## config.mk

```make
export PLATFORM = asap7
export DESIGN_NAME = mips_inst_encoder
export DESIGN_NICKNAME = d
export VERILOG_FILES = /design/src/rtl/mips_inst_encoder.sv
export SDC_FILE = /design/constraint.sdc
export NUM_CORES = 1
export LEC_CHECK = 0
export ABC_AREA = 0
export BUFFER_PORTS_ARGS = -buffer_cell BUFx3_ASAP7_75t_R
export CORE_MARGIN = 2
export CORE_UTILIZATION = 63
export CORNER = BC
export CTS_BUF_LIST = BUFx16f_ASAP7_75t_R
export DETAILED_ROUTE_END_ITERATION = 16
export GPL_ROUTABILITY_DRIVEN = 0
export PLACE_DENSITY_LB_ADDON = 0.1
export SLEW_MARGIN = 10
export SYNTH_ARGS = -nofsm -noshare
export SYNTH_HDL_FRONTEND = slang
export SYNTH_SLANG_ARGS = --single-unit
```

## constraint.sdc

```tcl
# times in ps, capacitances in fF
create_clock -name clk -period 430 [get_ports clk]
set_clock_uncertainty 10 [all_clocks]
set_input_delay 43 -clock clk [delete_from_list [all_inputs] [get_ports clk]]
set_output_delay 43 -clock clk [all_outputs]
set_load 3 [all_outputs]
```

## src/rtl/mips_inst_encoder.sv

```systemverilog
// rtl/mips_inst_encoder.sv - field-level MIPS instruction encoder streaming words into instruction memory
module mips_inst_encoder #(
    parameter int DEPTH = 4,
    parameter int AW    = 32
) (
    input  logic          clk,
    input  logic          rstn,
    input  logic          start,
    input  logic [AW-1:0] base_addr,
    input  logic          req_valid,
    output logic          req_ready,
    input  logic [5:0]    req_op,
    input  logic [4:0]    req_rs,
    input  logic [4:0]    req_rt,
    input  logic [4:0]    req_rd,
    input  logic [4:0]    req_shamt,
    input  logic [15:0]   req_imm,
    input  logic [25:0]   req_target,
    input  logic          req_last,
    output logic          im_we,
    input  logic          im_ready,
    output logic [AW-1:0] im_addr,
    output logic [31:0]   im_wdata,
    output logic          done,
    output logic          err_illegal,
    output logic [15:0]   word_count
);
    localparam int PW = (DEPTH > 1) ? $clog2(DEPTH) : 1;

    typedef enum logic [1:0] {S_IDLE, S_STREAM, S_DONE} state_t;

    state_t        state_q, state_d;
    logic          enc_valid_q, enc_valid_d;
    logic          enc_last_q, enc_last_d;
    logic          enc_illegal_q, enc_illegal_d;
    logic [31:0]   enc_word_q, enc_word_d;
    logic [32:0]   mem_q [DEPTH];
    logic [PW-1:0] wr_ptr_q, wr_ptr_d, rd_ptr_q, rd_ptr_d;
    logic [PW:0]   count_q, count_d;
    logic [AW-1:0] addr_q, addr_d;
    logic [15:0]   wc_q, wc_d;
    logic          err_q, err_d;
    logic          last_acc_q, last_acc_d;
    logic          ill_last_q, ill_last_d;
    logic [PW+1:0] occupancy;
    logic          accept, push, pop, head_last;
    logic [32:0]   enc_result;

    // Returns {legal, word}; forced fields override whatever the requester supplied.
    function automatic logic [32:0] encode(
        input logic [5:0]  op,
        input logic [4:0]  rs,
        input logic [4:0]  rt,
        input logic [4:0]  rd,
        input logic [4:0]  sh,
        input logic [15:0] imm,
        input logic [25:0] tgt
    );
        logic [5:0] funct, opc;
        logic [4:0] e_rs, e_rt, e_rd, e_sh;
        logic       legal;
        funct = 6'h00;
        opc   = 6'h00;
        e_rs  = rs;
        e_rt  = rt;
        e_rd  = rd;
        e_sh  = 5'd0;
        legal = 1'b1;
        case (op)
            6'd0:  funct = 6'h20;
            6'd1:  funct = 6'h21;
            6'd2:  funct = 6'h22;
            6'd3:  funct = 6'h24;
            6'd4:  funct = 6'h25;
            6'd5:  funct = 6'h26;
            6'd6:  funct = 6'h2A;
            6'd7:  funct = 6'h2B;
            6'd8:  begin funct = 6'h00; e_rs = 5'd0; e_sh = sh; end
            6'd9:  begin funct = 6'h02; e_rs = 5'd0; e_sh = sh; end
            6'd10: begin funct = 6'h03; e_rs = 5'd0; e_sh = sh; end
            6'd11: begin funct = 6'h08; e_rt = 5'd0; e_rd = 5'd0; end
            6'd12: opc = 6'h08;
            6'd13: opc = 6'h09;
            6'd14: opc = 6'h0C;
            6'd15: opc = 6'h0D;
            6'd16: opc = 6'h0E;
            6'd17: begin opc = 6'h0F; e_rs = 5'd0; end
            6'd18: opc = 6'h0A;
            6'd19: opc = 6'h0B;
            6'd20: opc = 6'h23;
            6'd21: opc = 6'h20;
            6'd22: opc = 6'h24;
            6'd23: opc = 6'h21;
            6'd24: opc = 6'h25;
            6'd25: opc = 6'h2B;
            6'd26: opc = 6'h04;
            6'd27: opc = 6'h05;
            6'd28: begin opc = 6'h01; e_rt = 5'd1; end
            6'd29: begin opc = 6'h01; e_rt = 5'd0; end
            6'd30: begin opc = 6'h07; e_rt = 5'd0; end
            6'd31: begin opc = 6'h06; e_rt = 5'd0; end
            6'd32: opc = 6'h02;
            6'd33: opc = 6'h03;
            default: legal = 1'b0;
        endcase
        if (op <= 6'd11) return {legal, 6'h00, e_rs, e_rt, e_rd, e_sh, funct};
        if (op <= 6'd31) return {legal, opc, e_rs, e_rt, imm};
        if (op <= 6'd33) return {legal, opc, tgt};
        return {legal, 32'h0};
    endfunction

    assign enc_result = encode(req_op, req_rs, req_rt, req_rd, req_shamt, req_imm, req_target);
    assign occupancy  = {1'b0, count_q} + {{(PW+1){1'b0}}, enc_valid_q};
    assign req_ready  = (state_q == S_STREAM) && !last_acc_q && (occupancy < (PW+2)'(DEPTH));
    assign im_we      = (count_q != '0);
    assign im_wdata   = im_we ? mem_q[rd_ptr_q][31:0] : 32'h0;
    assign head_last  = mem_q[rd_ptr_q][32];
    assign im_addr    = addr_q;
    assign done       = (state_q == S_DONE);
    assign err_illegal = err_q;
    assign word_count = wc_q;
    assign accept     = req_valid && req_ready;
    assign push       = enc_valid_q && !enc_illegal_q;
    assign pop        = im_we && im_ready;

    always_comb begin
        state_d       = state_q;
        enc_valid_d   = enc_valid_q;
        enc_last_d    = enc_last_q;
        enc_illegal_d = enc_illegal_q;
        enc_word_d    = enc_word_q;
        wr_ptr_d      = wr_ptr_q;
        rd_ptr_d      = rd_ptr_q;
        count_d       = count_q;
        addr_d        = addr_q;
        wc_d          = wc_q;
        err_d         = err_q;
        last_acc_d    = last_acc_q;
        ill_last_d    = ill_last_q;
        if (start) begin
            // start wins over everything in flight, including a same-cycle accept or write
            state_d     = S_STREAM;
            enc_valid_d = 1'b0;
            wr_ptr_d    = '0;
            rd_ptr_d    = '0;
            count_d     = '0;
            addr_d      = base_addr & {{(AW-2){1'b1}}, 2'b00};
            wc_d        = 16'h0;
            err_d       = 1'b0;
            last_acc_d  = 1'b0;
            ill_last_d  = 1'b0;
        end else begin
            enc_valid_d = accept;
            if (accept) begin
                enc_word_d    = enc_result[31:0];
                enc_last_d    = req_last;
                enc_illegal_d = !enc_result[32];
                if (!enc_result[32]) err_d = 1'b1;
                if (req_last) last_acc_d = 1'b1;
            end
            if (push) wr_ptr_d = wr_ptr_q + 1'b1;
            if (pop) begin
                rd_ptr_d = rd_ptr_q + 1'b1;
                addr_d   = addr_q + {{(AW-3){1'b0}}, 3'b100};
                if (wc_q != 16'hFFFF) wc_d = wc_q + 16'h1;
            end
            count_d = count_q + {{PW{1'b0}}, push} - {{PW{1'b0}}, pop};
            if (enc_valid_q && enc_illegal_q && enc_last_q) ill_last_d = 1'b1;
            if (state_q == S_STREAM && ((pop && head_last) || (ill_last_q && count_q == '0)))
                state_d = S_DONE;
        end
    end

    always_ff @(posedge clk or negedge rstn) begin
        if (!rstn) begin
            state_q       <= S_IDLE;
            enc_valid_q   <= 1'b0;
            enc_last_q    <= 1'b0;
            enc_illegal_q <= 1'b0;
            enc_word_q    <= 32'h0;
            wr_ptr_q      <= '0;
            rd_ptr_q      <= '0;
            count_q       <= '0;
            addr_q        <= '0;
            wc_q          <= 16'h0;
            err_q         <= 1'b0;
            last_acc_q    <= 1'b0;
            ill_last_q    <= 1'b0;
        end else begin
            state_q       <= state_d;
            enc_valid_q   <= enc_valid_d;
            enc_last_q    <= enc_last_d;
            enc_illegal_q <= enc_illegal_d;
            enc_word_q    <= enc_word_d;
            wr_ptr_q      <= wr_ptr_d;
            rd_ptr_q      <= rd_ptr_d;
            count_q       <= count_d;
            addr_q        <= addr_d;
            wc_q          <= wc_d;
            err_q         <= err_d;
            last_acc_q    <= last_acc_d;
            ill_last_q    <= ill_last_d;
        end
    end

    always_ff @(posedge clk or negedge rstn) begin
        if (!rstn) begin
            for (int i = 0; i < DEPTH; i++) mem_q[i] <= 33'h0;
        end else if (push && !start) begin
            mem_q[wr_ptr_q] <= {enc_last_q, enc_word_q};
        end
    end
endmodule

```

==> impl_metrics.toml, run 1 <==
[run_status]
status = "finished with violations"
violations = "negative hold slack"

[synthesis]
avgSynthCellArea_sq_um = 0.142
netlist_area_sq_um = 179
yosysWarnings = 1
syn_inst = 1261
synth_cell_type_count = 39
async_flop_share_pct = 100
synthFlopType = "DFFASRHQNx1"
seq_area_frac_synth_pct = 46.6
ys_ff_latch = 220

[min_path]
hp-class = "in2async"

[sta]
fin_crit_sh_pct = 78.9
tightest_slew_ps = 181
holdWs_ps = -0.0997
hold_viol = 1
final_max_slew_viol_count = 0
timing.fmax_mhz = 2950
fin_setup_tns_ps = 0
slew_headroom_pct = 43.6
fin_crit_ps = 339
setup_viol = 0
grt_setup_unrepaired = "no"

[final_layout]
antenna_cells = 0
final_nets = 1774
drive_above_1_share_pct = 36.8
area_growth_pct = 19.3

[clocking]
cts.path.max_buffers = 3
cts_tree = "built"
cts_buffers = 14
cts_resized = 0
htree_levels = 1
clk_latency_ps = 54
cts_sinks = 220
cts_setup_buffers = 0
clk_pin_slew_ps = 13
cts-root-buf = "BUFx16f"
hold_buffers = 49

[die]
start_util_pct = 64.7
die_y_um = 20.9
core-area_sq_um = 277
die-area_sq_um = 435
io_pins = 190
fp-row-count = 61
die-width_um = 20.9

[power]
p_sw_mw = 1.13
p_total_mw = 3.09
p_seq_share_pct = 36.7
pwr-share-clk_pct = 20.0
ir_drop_mv = 6.60
switching_share_pct = 36.5
intPower_mw = 1.96
p_leak_nw = 114
power_frac_comb_pct = 43.3
cellPowerDensity_nw_per_um2 = 14500

[grt]
grt_pass1_wl_um = 6310
overflow = 0
grt.total_usage_pct = 11.0
use_m3_pct = 22.8
first_global_vias = 12000
grt_max_degree = 107
busiest_layer = "M2"
use_m2_pct = 25.0
m4_usage_pct = 3.60

[detailed_routing]
firstDrtPassIters = 4
ant_nets = 0
wl_um = 4080
drt-wirelength-per-cell_um = 2.27
drc_errors = 0
viasPerCell = 7.45
drt-initial-drc-count = 454
vias = 13400

[setup_path]
critical_path_class = "reg2out"
path_max_fanout = 37
critPathMaxStageDelay_ps = 106
endpoint = "im_wdata[14]"
slowest_stage = "DFFASRHQNx1"
critPathLaunchType = "flop"
arrival_ps = 286
r2r_start = "count_q[0]"
cp_cell_sequence = "BUFx6f > NAND2x1 > OA211x2 > OA21x2 > BUFx3"
critPathCaptureType = "output port"
regToRegSetupSlack_ps = 117
cp_data_required_time_ps = 377
r2r_cells = 9
r2r-end = "count_q[2]"
cp-startpoint = "rd_ptr_q[0]"

[place]
portBuffers = 184
hpwl_um = 2740

[run]
max-cap-violations = 0
==> logic make-up (layout without fill, tap and decap cells) <==
logic type	count (synthesis)	in the layout	share of synthesized area, %
compound gates	395	395	24.3
simple gates	377	377	19.1
buf+inv	240	432	7.45
flops	220	220	46.6
xor+xnor	26	26	2.35
other cells	2	223	0.0489
fa+ha+maj	1	1	0.114
==> area by class of cell <==
| cell class | count | area, sq um |
|---|---|---|
| Sequential cell | 220 | 83.4 |
| Multi-Input combinational cell | 799 | 82.1 |
| Fill cell | 1375 | 63.1 |
| Timing Repair Buffer | 256 | 22.3 |
| Tie cell | 223 | 9.75 |
| Inverter | 153 | 6.71 |
| Clock buffer | 15 | 4.81 |
| Tap cell | 122 | 3.56 |
| Clock inverter | 8 | 0.831 |
==> layout by cell type (no fill, tap or decap), types with 9 or more instances in the layout <==
cell and n:
INVx1 154, AO32x1 9, BUFx3 196, BUFx2 51, AND2x2 65, AO22x1 17
OA211x2 76, TIEHIx1 220, OR3x1 31, OR2x2 10, OR5x1 12, AO221x1 17
AND3x1 22, XNOR2x2 22, DFFASRHQNx1 220, OR4x1 21, OA21x2 156, BUFx16f 16
AOI21x1 43, NAND2x1 181, NOR2x1 17, OAI21x1 18, AO21x1 49
==> critical path, delay by kind of cell, from the launching register on <==
family,cells,cell delay (ps)
DFF,1,106
buffers and inverters,2,52
AOI/OAI and AO/OA,2,45
and+or+nand+nor,1,9
==> sequential cells by signal, summed over array words and instances, names as in the netlist, 2 cells and up <==
signal	cells
state_q	2
word_count	16
mem_q	128
wr_ptr_q	2
rd_ptr_q	2
im_addr	30
count_q	3
enc_word_q	31
==> Yosys cell counts (17+ instances only) <==
cell type,number,share of area [%]
AOI21x1,43,2.8
BUFx2,84,3.4
XNOR2x2,22,2.0
AO221x1,17,1.4
INVx1,152,3.7
OR3x1,31,1.5
OA211x2,76,5.0
DFFASRHQNx1,220,47
OA21x2,156,8.9
AO21x1,49,2.4
NAND2x1,181,8.8
AND3x1,22,1.1
NOR2x1,17,0.83
AO22x1,17,1.2
OR4x1,21,1.2
OAI21x1,18,1.2
AND2x2,65,3.2
==> metrics by stage <==
stage          setup WS (ps)  std cells  utilization [%]  area [sq um]
2_1_floorplan            160       1482                -           189
3_3_place_gp             123       1721             73.7           204
3_5_place_dp             120       1721             73.7           204
4_1_cts                 97.6       1793             77.0           213
5_1_grt                 82.9       1796             77.2           214
6_report                90.7       1796             77.2           214
==> power by group through the flow <==
stage,Combinational (mW),Clock [mW],Sequential (mW)
floorplan,1.01,0,1.11
global placement,1.30,0,1.14
detailed placement,1.31,0,1.15
CTS,1.34,0.617,1.13
global route,1.39,0.639,1.14
finish,1.34,0.619,1.13
==> worst min-delay path by stage <==
stage | startpoint | end | slack (ps) | depth (start not counted)
2_1_floorplan | rstn | count_q[0] | 16 | 0
3_3_place_gp | last_acc_q | last_acc_q | 28 | 1
3_5_place_dp | last_acc_q | last_acc_q | 29 | 1
4_1_cts | base_addr[16] | im_addr[16] | 0.06 | 4
5_1_grt | rstn | im_addr[7] | -1 | 2
6_report | rstn | im_addr[7] | -0.1 | 2
==> routing by layer <==
layer | wire [um] | vias up | part of all wire [%]
M1 | - | 4841 | -
M2 | 1300 | 7284 | 32
M3 | 2050 | 1106 | 50
M4 | 597 | 135 | 15
M5 | 134 | 4 | 3.3
M6 | 0 | 2 | 0
M7 | 0 | - | 0
(Power assumes the default switching activity.)
==> run 2: changes to the inputs <==
Settings changed: ABC_AREA 0 to 1, CORE_UTILIZATION 63 to 59.
Clock period 430 ps to 350 ps, I/O delays scaled along.
==> impl_metrics.toml, run 2 <==
[synthesis]
syn_inst = 1359
yosysWarnings = 1
synthFlopType = "DFFASRHQNx1"
avgSynthCellArea_sq_um = 0.138
synthTopCellsByCount = "AO21x1, DFFASRHQNx1, NAND2x1"
async_flop_share_pct = 100
yosysTopAreaCellShare_pct = 44.6
ys_ff_latch = 220
synth.most_common_cell = "AO21x1"
netlist_area_sq_um = 187
seq_area_frac_synth_pct = 44.6
synth_cell_type_count = 38
synthTopCellsByArea = "DFFASRHQNx1, AO21x1, NAND2x1, OAI21x1, NOR2x1"
yosysTopAreaCell = "DFFASRHQNx1"

[clocking]
cts_buffers = 13
cts_tree = "built"
htree_levels = 1
clk_pin_slew_ps = 15
cts_resized = 0
cts_setup_buffers = 0
clk_latency_ps = 53
cts.path.max_buffers = 3
cts_sinks = 220
cts-root-buf = "BUFx16f"

[setup_path]
cp_data_required_time_ps = 305
r2r_cells = 10
critical_path_class = "reg2out"
critPathLaunchType = "flop"
regToRegSetupSlack_ps = 96
r2r-end = "word_count[10]"
critPathCaptureType = "output port"
r2r_start = "word_count[0]"
path_max_fanout = 65
arrival_ps = 256

[sta]
fin_crit_ps = 301
fin_crit_sh_pct = 86.1
setup_viol = 0
slew_headroom_pct = -4.35
grt_setup_unrepaired = "no"
timing.fmax_mhz = 3320
tightest_slew_ps = 334
holdWs_ps = -0.367
fin_setup_tns_ps = 0
hold_viol = 1
final_max_slew_viol_count = 28

[final_layout]
utilization_pct = 71.9
antenna_cells = 0
fill_cells = 1591
area_growth_pct = 19.4
largest-register = "mem_q"
multi_input_area_sq_um = 89.2
drive_above_1_share_pct = 26.0
final_nets = 1915
largest_register_ffs = 128
ff_latch_area_sq_um = 83.4
layout_commonest_cell = "AO21x1"
final_cell_mix = "AO21x1, DFFASRHQNx1, TIEHIx1"

[place]
hpwl_um = 2950
portBuffers = 184

[die]
die-width_um = 21.8
die-area_sq_um = 476
io_pins = 190
fp-row-count = 65
core-area_sq_um = 311
start_util_pct = 60.2
die_y_um = 21.8

[grt]
overflow = 0
grt_pass1_wl_um = 6620
grt_max_degree = 90
grt.total_usage_pct = 10.3
first_global_vias = 12500

[power]
ir_drop_mv = 7.19
cellPowerDensity_nw_per_um2 = 18900
p_leak_nw = 111
p_total_mw = 4.21

[detailed_routing]
drc_errors = 0
drt-wirelength-per-cell_um = 2.15
drt-initial-drc-count = 279
wl_um = 4170
vias = 13700
viasPerCell = 7.05
firstDrtPassIters = 4
ant_nets = 0

[min_path]
hp-class = "in2async"

[run_status]
status = "finished with violations"
violations = "negative hold slack, max-slew violations"

[run]
max-cap-violations = 0
-- run 2: cell types whose count changed after synthesis, moves of 13 or more --
cell / change
OA21x2: -90
OA211x2: -69
INVx1: -22
XNOR2x2: -22
AND2x2: -43
OAI21x1: +75
OR3x1: -27
NAND2x1: -28
AO21x1: +212
NOR2x1: +84
AO221x1: -13
OR4x1: -17
BUFx3: +15
-- run 2: worst max-delay path: stages (launching register included) --
cell and delay, ps:
DFFASRHQNx1 44, BUFx3 44, AO21x1 35, AO21x1 19, AOI21x1 12, BUFx3 21
-- run 2: routing by layer --
metal	vias to the layer above	GRT usage, %	wire length (um)
M1	5192	-	-
M2	7489	24.4	1520
M3	917	21.3	2080
M4	98	3.15	519
M5	0	1.19	61
M6	0	0	0
M7	-	0	0
-- run 2: cells by family (layout without fill, tap and decap cells) --
group	after synthesis	after routing	share of synthesized area [%]
fa+ha+maj	1	1	0.109
compound gates	541	541	30.0
flops	220	220	44.6
buf+inv	241	474	7.71
simple gates	346	346	16.9
other cells	2	223	0.0467
xor+xnor	8	8	0.686
-- run 2: per-stage QoR --
step                      cell area, sq um  cells  setup WS, ps
after global routing                   223   1943          44.4
after detailed placement               211   1818          50.9
after global placement                 211   1818          53.7
final                                  223   1943          48.5
after CTS                              223   1942          50.5
after floorplan                        197   1580           125
-- run 2: worst max-delay path by stage --
stage	start	endpoint	cells after the start
final	rd_ptr_q[0]	im_wdata[4]	5
after global routing	rd_ptr_q[0]	im_wdata[5]	5
after global placement	start	mem_q[54]	7
after detailed placement	start	mem_q[55]	7
after CTS	rd_ptr_q[1]	im_wdata[31]	6
after floorplan	count_q[1]	count_q[2]	9
-- run 2: cell type report --
class | instances | share of cell area [%]
clock buffer | 13 | 1.87
clock inverter | 7 | 0.228
inverter | 135 | 2.68
multi-input combinational | 896 | 39.9
sequential | 220 | 37.3
tap | 130 | 1.70
tie | 223 | 4.37
timing repair buffer | 319 | 11.9
-- run 2: power by group --
group	internal, mW	switching (mW)
logic	0.944	1.05
registers	1.27	0.270
clock network	0.350	0.336
-- run 2: repair_timing --
action,CTS,global route
endpoints found under the setup margin,0,0
hold buffers,104,1
endpoints found under the hold margin,67,1
==> run 3: changes to the inputs <==
Settings changed: BUFFER_PORTS_ARGS -buffer_cell BUFx3_ASAP7_75t_R to default, CORE_UTILIZATION 59 to 60, DONT_BUFFER_PORTS from default to 1.
==> impl_metrics.toml, run 3 (synthesis gave the netlist of run 2 again) <==
[detailed_routing]
drc_errors = 0
drt-initial-drc-count = 337
wl_m2_um = 1500
wl_m3_um = 2070
firstDrtPassIters = 4
viasPerCell = 7.43
routed.top_layer = "M6"
vias = 13700
drt-wirelength-per-cell_um = 2.31
ant_nets = 0
wl_um = 4250
wl_m4_um = 608

[setup_path]
critical_path_class = "reg2out"
r2r-end = "enc_word_q[10]"
cp-startpoint = "rd_ptr_q[0]"
r2r_cells = 8
r2r_start = "state_q[1]"
endpoint = "im_wdata[3]"
critPathLaunchType = "flop"
cp_data_required_time_ps = 305
regToRegSetupSlack_ps = 77
arrival_ps = 243
path_max_fanout = 65
critPathCaptureType = "output port"

[clocking]
cts_sinks = 220
clk_latency_ps = 53
cts_buffers = 13
htree_levels = 1
clk_pin_slew_ps = 18
cts.path.max_buffers = 3
cts-root-buf = "BUFx16f"
cts_setup_buffers = 0
cts_tree = "built"

[power]
power_frac_comb_pct = 44.6
cellPowerDensity_nw_per_um2 = 18700
p_sw_mw = 1.62
p_leak_nw = 104
intPower_mw = 2.38
p_total_mw = 4.00
p_seq_share_pct = 38.3
pwr-share-clk_pct = 17.1
ir_drop_mv = 6.67
switching_share_pct = 40.4

[die]
fp-row-count = 64
die-width_um = 21.7
start_util_pct = 61.5
die-area_sq_um = 469
io_pins = 190
die_y_um = 21.7
core-area_sq_um = 304

[sta]
grt_setup_unrepaired = "no"
hold_viol = 0
final_max_slew_viol_count = 0
tightest_slew_ps = 235
timing.fmax_mhz = 3470
slew_headroom_pct = 26.7
fin_setup_tns_ps = 0
timing.final.ws_setup_ps = 61.6
fin_crit_ps = 288
setup_viol = 0
fin_crit_sh_pct = 82.4

[final_layout]
antenna_cells = 0
largest_register_ffs = 128
area_growth_pct = 14.5
largest-register = "mem_q"
layout_commonest_cell = "AO21x1"
final_nets = 1819
final_cell_mix = "AO21x1, DFFASRHQNx1, TIEHIx1"
drive_above_1_share_pct = 21.9

[min_path]
hp-class = "in2reg"

[place]
hpwl_um = 2720
place_ws_ps = 93.8
portBuffers = 0

[grt]
grt_max_degree = 221
grt.total_usage_pct = 10.6
overflow = 0
grt_pass1_wl_um = 6650
first_global_vias = 12100

[run]
max-cap-violations = 0

[run_status]
status = "complete, no violations"
[run 3: cell types whose count changed in the layout (fill, tap and decap cells not counted), sizes merged]
cell     change
CKINVDC      +1
BUF         -96
INV          -2
[run 3: through the flow]
| step | cell area (sq um) | std cells | hold WS (ps) | util (%) |
|---|---|---|---|---|
| 2_1_floorplan | 197 | 1580 | 8.10 | - |
| 3_3_place_gp | 194 | 1623 | 16.2 | 63.8 |
| 3_5_place_dp | 194 | 1623 | 16.8 | 63.8 |
| 4_1_cts | 214 | 1840 | 0.112 | 70.2 |
| 5_1_grt | 214 | 1844 | 1.35 | 70.5 |
| 6_report | 214 | 1844 | 0.654 | 70.5 |
[run 3: worst min-delay path by stage]
stage | startpoint | endpoint | slack, ps | depth (start not counted)
after floorplan | rstn | count_q[0] | 8 | 0
after global placement | rstn | im_addr[27] | 16 | 0
after detailed placement | rstn | im_addr[29] | 17 | 0
after CTS | base_addr[17] | im_addr[17] | 0.1 | 4
after global routing | base_addr[23] | im_addr[23] | 1 | 4
final | base_addr[21] | im_addr[21] | 0.7 | 4
[run 3: power by group through the flow]
stage | Combinational [mW] | Sequential, mW | Clock [mW]
3_5_place_dp | 1.61 | 1.55 | 0
5_1_grt | 1.87 | 1.55 | 0.715
4_1_cts | 1.78 | 1.53 | 0.689
2_1_floorplan | 1.57 | 1.45 | 0
3_3_place_gp | 1.60 | 1.55 | 0
6_report | 1.79 | 1.53 | 0.684
[run 3: what timing repair did]
item,CTS,global route
setup endpoints to repair,0,0
hold buffers,198,2
endpoints found under the hold margin,295,38
[run 3: final cells by class]
cell class / instances / area (sq um)
clock inverter: 6 / 0.656
inverter: 135 / 5.98
tie: 223 / 9.75
fill: 1537 / 89.9
timing repair buffer: 223 / 17.4
tap: 128 / 3.73
multi-input combinational: 896 / 89.2
clock buffer: 13 / 4.17
sequential: 220 / 83.4
[run 3: worst max-delay path, cell delays in order, from the launching register on]
cell         delay [ps]
DFFASRHQNx1          45
INVx1                 7
BUFx3                45
AO21x1               34
AO21x1               18
AOI21x1              18
[run 3: metal layers]
metal / vias up / GRT usage (%)
M7: - / 0
M6: 0 / 0.0259
M5: 2 / 1.26
M4: 87 / 3.87
M3: 1079 / 21.4
M2: 7527 / 25.1
M1: 4998 / -
